## src/rtl/issue_hazard_ctrl_if.sv

```systemverilog
// Fetch/writeback/decoder signal bundle for the issue-stage hazard controller.
interface issue_hazard_ctrl_if;
  logic        if_valid;
  logic [31:0] if_instr;
  logic        if_ready;
  logic [37:0] wb_bus;
  logic [32:0] dec_instr;
  logic [31:0] busy_map;
  logic [3:0]  inflight;
  logic [15:0] stall_cnt;

  modport master (
    output if_valid, if_instr, wb_bus,
    input  if_ready, dec_instr, busy_map, inflight, stall_cnt
  );

  modport slave (
    input  if_valid, if_instr, wb_bus,
    output if_ready, dec_instr, busy_map, inflight, stall_cnt
  );
endinterface

```

## src/rtl/issue_hazard_ctrl.sv

```systemverilog
// Issue-stage scoreboard: blocks RAW/WAW hazards and caps in-flight writes,
// feeding the decoder either the issued instruction or a bubble.
module issue_hazard_ctrl #(
  parameter int unsigned MAX_INFL = 4
) (
  input logic                 i_clk,
  input logic                 i_rst_n,
  issue_hazard_ctrl_if.slave  io_bus
);

  localparam logic [32:0] Bubble = {1'b1, 32'h0};

  logic [32:0] r_dec_instr;
  logic [31:0] r_busy;
  logic [3:0]  r_inflight;
  logic [15:0] r_stall_cnt;

  logic [5:0]  w_opc;
  logic [4:0]  w_rs, w_rt, w_rd, w_dest, w_wb_addr;
  logic        w_rtype, w_rt_dest, w_rs_used, w_rt_used, w_dest_vld;
  logic        w_hazard, w_issue, w_set, w_clr, w_stall;
  logic [31:0] w_set_vec, w_clr_vec;
  logic        w_unused_wb;

  assign w_opc     = io_bus.if_instr[31:26];
  assign w_rs      = io_bus.if_instr[25:21];
  assign w_rt      = io_bus.if_instr[20:16];
  assign w_rd      = io_bus.if_instr[15:11];
  assign w_wb_addr = io_bus.wb_bus[4:0];
  assign w_unused_wb = ^io_bus.wb_bus[36:5];

  always_comb begin
    w_rtype   = 1'b0;
    w_rt_dest = 1'b0;
    case (w_opc)
      6'b000000, 6'b000001, 6'b000101, 6'b000110,
      6'b000111, 6'b000011, 6'b000100: w_rtype   = 1'b1;
      6'b001011, 6'b000010, 6'b100011: w_rt_dest = 1'b1;
      default: ;
    endcase
  end

  assign w_rs_used  = (w_opc != 6'b000010);
  assign w_rt_used  = w_rtype | (w_opc == 6'b101011);
  assign w_dest     = w_rtype ? w_rd : w_rt;
  assign w_dest_vld = (w_rtype | w_rt_dest) & (w_dest != 5'd0);

  // Only registered state feeds the hazard check; wb_bus never reaches if_ready.
  assign w_hazard = (w_rs_used  & (w_rs != 5'd0) & r_busy[w_rs])
                  | (w_rt_used  & (w_rt != 5'd0) & r_busy[w_rt])
                  | (w_dest_vld & r_busy[w_dest])
                  | (w_dest_vld & (r_inflight == 4'(MAX_INFL)));

  assign w_issue = io_bus.if_valid & ~w_hazard;
  assign w_stall = io_bus.if_valid & w_hazard;
  assign w_set   = w_issue & w_dest_vld;
  assign w_clr   = io_bus.wb_bus[37] & (w_wb_addr != 5'd0) & r_busy[w_wb_addr];

  assign w_set_vec = w_set ? (32'h1 << w_dest)    : 32'h0;
  assign w_clr_vec = w_clr ? (32'h1 << w_wb_addr) : 32'h0;

  always_ff @(posedge i_clk or negedge i_rst_n) begin
    if (!i_rst_n) begin
      r_dec_instr <= Bubble;
      r_busy      <= 32'h0;
      r_inflight  <= 4'd0;
      r_stall_cnt <= 16'h0;
    end else begin
      r_dec_instr <= w_issue ? {1'b0, io_bus.if_instr} : Bubble;
      r_busy      <= (r_busy & ~w_clr_vec) | w_set_vec;
      if (w_set && !w_clr) begin
        r_inflight <= r_inflight + 4'd1;
      end else if (!w_set && w_clr) begin
        r_inflight <= r_inflight - 4'd1;
      end
      if (w_stall && (r_stall_cnt != 16'hFFFF)) begin
        r_stall_cnt <= r_stall_cnt + 16'd1;
      end
    end
  end

  assign io_bus.if_ready  = w_issue;
  assign io_bus.dec_instr = r_dec_instr;
  assign io_bus.busy_map  = r_busy;
  assign io_bus.inflight  = r_inflight;
  assign io_bus.stall_cnt = r_stall_cnt;

endmodule
```

## src/flat_wrapper.sv

```systemverilog
// flat-port wrapper written by rule: the top's interface ports become plain ports
module issue_hazard_ctrl_flat 
#(
  parameter int unsigned MAX_INFL = 4
)
  (i_clk, i_rst_n, io_bus_if_valid, io_bus_if_instr, io_bus_wb_bus, io_bus_if_ready, io_bus_dec_instr, io_bus_busy_map, io_bus_inflight, io_bus_stall_cnt);
  issue_hazard_ctrl_if io_bus_i ();
  input logic i_clk;
  input logic i_rst_n;
  input wire logic [$bits(io_bus_i.if_valid)-1:0] io_bus_if_valid;
  input wire logic [$bits(io_bus_i.if_instr)-1:0] io_bus_if_instr;
  input wire logic [$bits(io_bus_i.wb_bus)-1:0] io_bus_wb_bus;
  output wire logic [$bits(io_bus_i.if_ready)-1:0] io_bus_if_ready;
  output wire logic [$bits(io_bus_i.dec_instr)-1:0] io_bus_dec_instr;
  output wire logic [$bits(io_bus_i.busy_map)-1:0] io_bus_busy_map;
  output wire logic [$bits(io_bus_i.inflight)-1:0] io_bus_inflight;
  output wire logic [$bits(io_bus_i.stall_cnt)-1:0] io_bus_stall_cnt;
  assign io_bus_i.if_valid = io_bus_if_valid;
  assign io_bus_i.if_instr = io_bus_if_instr;
  assign io_bus_i.wb_bus = io_bus_wb_bus;
  assign io_bus_if_ready = io_bus_i.if_ready;
  assign io_bus_dec_instr = io_bus_i.dec_instr;
  assign io_bus_busy_map = io_bus_i.busy_map;
  assign io_bus_inflight = io_bus_i.inflight;
  assign io_bus_stall_cnt = io_bus_i.stall_cnt;
  issue_hazard_ctrl #(.MAX_INFL(MAX_INFL)) u_core (.i_clk(i_clk), .i_rst_n(i_rst_n), .io_bus(io_bus_i));
endmodule
```

## config.mk

```make
export PLATFORM = ihp-sg13g2
export DESIGN_NAME = issue_hazard_ctrl_flat
export DESIGN_NICKNAME = d
export VERILOG_FILES = /design/src/rtl/issue_hazard_ctrl_if.sv /design/src/rtl/issue_hazard_ctrl.sv /design/src/flat_wrapper.sv
export SDC_FILE = /design/constraint.sdc
export NUM_CORES = 1
export LEC_CHECK = 0
export ABC_AREA = 1
export BUFFER_PORTS_ARGS = -buffer_cell sg13g2_buf_2
export CORE_ASPECT_RATIO = 0.9
export CORE_MARGIN = 20
export CORE_UTILIZATION = 46
export DETAILED_ROUTE_END_ITERATION = 12
export PLACE_DENSITY = 0.82
export SLEW_MARGIN = 10
export SYNTH_ARGS = -nofsm -noshare
export SYNTH_HDL_FRONTEND = slang
export SYNTH_SLANG_ARGS = --single-unit
```

## constraint.sdc

```tcl
create_clock -name i_clk -period 6.2 [get_ports i_clk]
set_input_delay 1.24 -clock i_clk [delete_from_list [all_inputs] [get_ports i_clk]]
set_output_delay 1.24 -clock i_clk [all_outputs]
set_load 0.05 [all_outputs]
```

==> flow_summary.toml <==
[run_status]
status = "finished, violations left"
violations = "fanout limit"

[floorplan]
die-area_mm2 = 0.0327
dieHeight_um = 174
core_area_mm2 = 0.0190
rows = 34
die_x_um = 188
initial_utilization = 0.480
taps = 0
io_pins = 159

[power_and_ir_drop]
report.power.total_w = 0.00185
p_int_w = 0.00133
power_density_mw_per_mm2 = 166
power_leakage_nw = 555
power_frac_comb = 0.210
clockPowerShare = 0.311
netSwitchingPower_w = 0.000514
power_frac_seq = 0.479
ir_drop_mv = 1.63
netSwitchingFraction = 0.278

[route]
post_drt_wl_per_cell_um = 27.6
dr.pass1.iters = 5
ant_nets = 0
drc_errors = 0
routed_wl_um = 23400
num_vias = 5322
drt-vias-per-instance = 6.28
first_iter_violations = 450

[finish]
multi_input_area_mm2 = 0.00423
fillerInstances = 1055
nets = 910
regArea_mm2 = 0.00412
drive_gt1_frac = 0.192
antenna_cells = 0
area_delta_synth_final_pct = 21.9
final_util = 0.585

[synth]
yosysSeqAreaShare = 0.451
yosysWarningCount = 1
synth_area_mm2 = 0.00912
avgSynthCellArea_um2 = 13.4
synth_cells = 681
postSynthNetCount = 754
synthDistinctLibCells = 32
ys_seq_elements = 84
synth-main-ff-cell = "dfrbpq_1"

[sta]
fin_crit_sh = 0.703
finalHoldViolations = 0
finalMaxSlewViolations = 0
fin_skew_ns = 0.0147
worst_pin_slew_ns = 0.410
hold_ws_ns = 0.295
fmax_ghz = 0.229
maxSlewHeadroom = 0.836
fin_tns_setup_ns = 0
fanout_violations = 1
min_period_ns = 4.36
rsz0062_at_grt = "false"
setup_viol = 0

[cts]
cts-root-buf = "buf_8"
cts_buffers = 17
clk_pin_slew_ns = 0.03
cts-hold-fix-buffers = 0
insertion_delay_ns = 0.30
cts.path.max_buffers = 2
htree_levels = 4
cts_resized = 0
clock-sinks = 84
cts_setup_buffers = 0
cts_tree = "built"

[global_route]
grt_pass1_vias = 5065
grt_max_degree = 17
antenna_found_initial = 0
grt_util_all_layers = 0.0942
grt_pass1_wl_um = 35300
grtUsagemetal4 = 0
top_usage_layer = "Metal2"
use_metal3 = 0.159
overflow = 0
grtUsagemetal2 = 0.225

[worst_setup_path]
slowest_stage = "o21ai_1"
crit_arrival_ns = 3.12
timing.rr.start = "u_core.io_bus.stall_cnt[0]"
crit_fanout = 8
max_stage_delay_ns = 0.36
critical_path_required_ns = 4.96
setup.worst_path.end_class = "output pin"
crit_type = "in2out"
worstPathCellList = "buf_2, nor3_2, nand2_2, o21ai_1, inv_2, buf_1, nor2_1, nand2_1, and2_1, inv_1, o21ai_1, nor2_1, buf_2"
crit_start = "io_bus_if_instr[29]"
start_kind = "primary input"

[run]
cap_violations = 0

[place]
gp_congestion = 0.557
dp_hpwl_um = 18600
port-buffer-count = 125

[hold_path]
min_path_type = "reg2reg"
min_from = "u_core.io_bus.stall_cnt[9]"
==> stage by stage <==
stage	instances	setup WS (ns)	instance area, um^2
2_1_floorplan	681	2.28	9120
3_3_place_gp	818	1.92	10300
3_5_place_dp	818	1.87	10300
4_1_cts	847	1.87	11100
5_1_grt	847	1.66	11100
6_report	847	1.84	11100
==> critical path, delay by kind of cell <==
kind / cells / cell delay, ns
compound gates: 2 / 0.45
simple gates: 6 / 0.80
buf+inv: 5 / 0.63
==> cell usage in the layout, fill, tap and decap left out, drive strengths merged <==
master / netlist / layout
xor2: 2 / 2
a21oi: 39 / 39
nand3: 59 / 59
nand2: 110 / 110
tielo: 1 / 1
and2: 2 / 2
nand4: 5 / 5
buf: 37 / 191
nand3b: 1 / 1
a22oi: 18 / 18
nor3: 32 / 32
a221oi: 2 / 2
nor2: 75 / 75
nand2b: 2 / 2
mux2: 1 / 1
nor4: 4 / 4
o21ai: 81 / 81
xnor2: 13 / 13
a21o: 3 / 3
dfrbpq: 84 / 84
nor2b: 26 / 26
inv: 84 / 96
==> kinds of logic after synthesis <==
kind of cell | count (synthesis) | synth area share
AND/OR/NAND/NOR | 316 | 0.288
other | 1 | 0.000796
XOR/XNOR | 15 | 0.0239
buffers and inverters | 121 | 0.0844
AO/OA/AOI/OAI | 143 | 0.150
multiplexers | 1 | 0.00199
flip-flops | 84 | 0.451
==> flip-flops by register name (all words and copies together), names as in the netlist <==
signal and flops:
u_core.io_bus.inflight 4, u_core.io_bus.busy_map 31, u_core.io_bus.stall_cnt 16, u_core.io_bus.dec_instr 33
==> routing by layer <==
metal / wire (um) / vias to the layer above
Metal1: - / 2627
Metal2: 10900 / 2361
Metal4: 1550 / 27
Metal3: 10700 / 307
Metal5: 204 / -
==> synth_stat cells, types with 13 or more instances <==
cell,n,area (um^2)
a21oi_1,36,327
a22oi_1,18,195
buf_1,28,203
dfrbpq_1,84,4120
inv_1,83,452
nand2_1,100,726
nand3_1,59,535
nor2_1,71,515
nor2b_1,25,227
nor3_1,31,281
o21ai_1,81,735
xnor2_1,13,189
==> layout make-up <==
cell class,count,area share
Clock buffer,17,0.0674
Clock inverter,12,0.00588
Inverter,84,0.0413
Multi-Input combinational cell,475,0.380
Sequential cell,84,0.370
Tie cell,1,0.000653
Timing Repair Buffer,174,0.134
==> worst paths after layout <==
check,endpoint,slack [ns],cells after the start
min in group asynchronous,u_core.io_bus.stall_cnt[4],1.14,1
worst max-delay path,io_bus_if_ready,1.84,13
max in group asynchronous,u_core.io_bus.busy_map[13],3.93,6
worst max register to register,u_core.io_bus.stall_cnt[2],3.99,19
worst min-delay path,u_core.io_bus.stall_cnt[9],0.29,1
worst min register to register,u_core.io_bus.stall_cnt[9],0.29,1
==> power groups by stage <==
stage	clock (W)	combinational [W]	sequential [W]
after floorplan	0	0.000143	0.000993
after global placement	0	0.000382	0.000888
after detailed placement	0	0.000386	0.000891
after CTS	0.000578	0.000389	0.000884
after global routing	0.000599	0.000418	0.000892
final	0.000573	0.000388	0.000885
(Power assumes the default switching activity.)
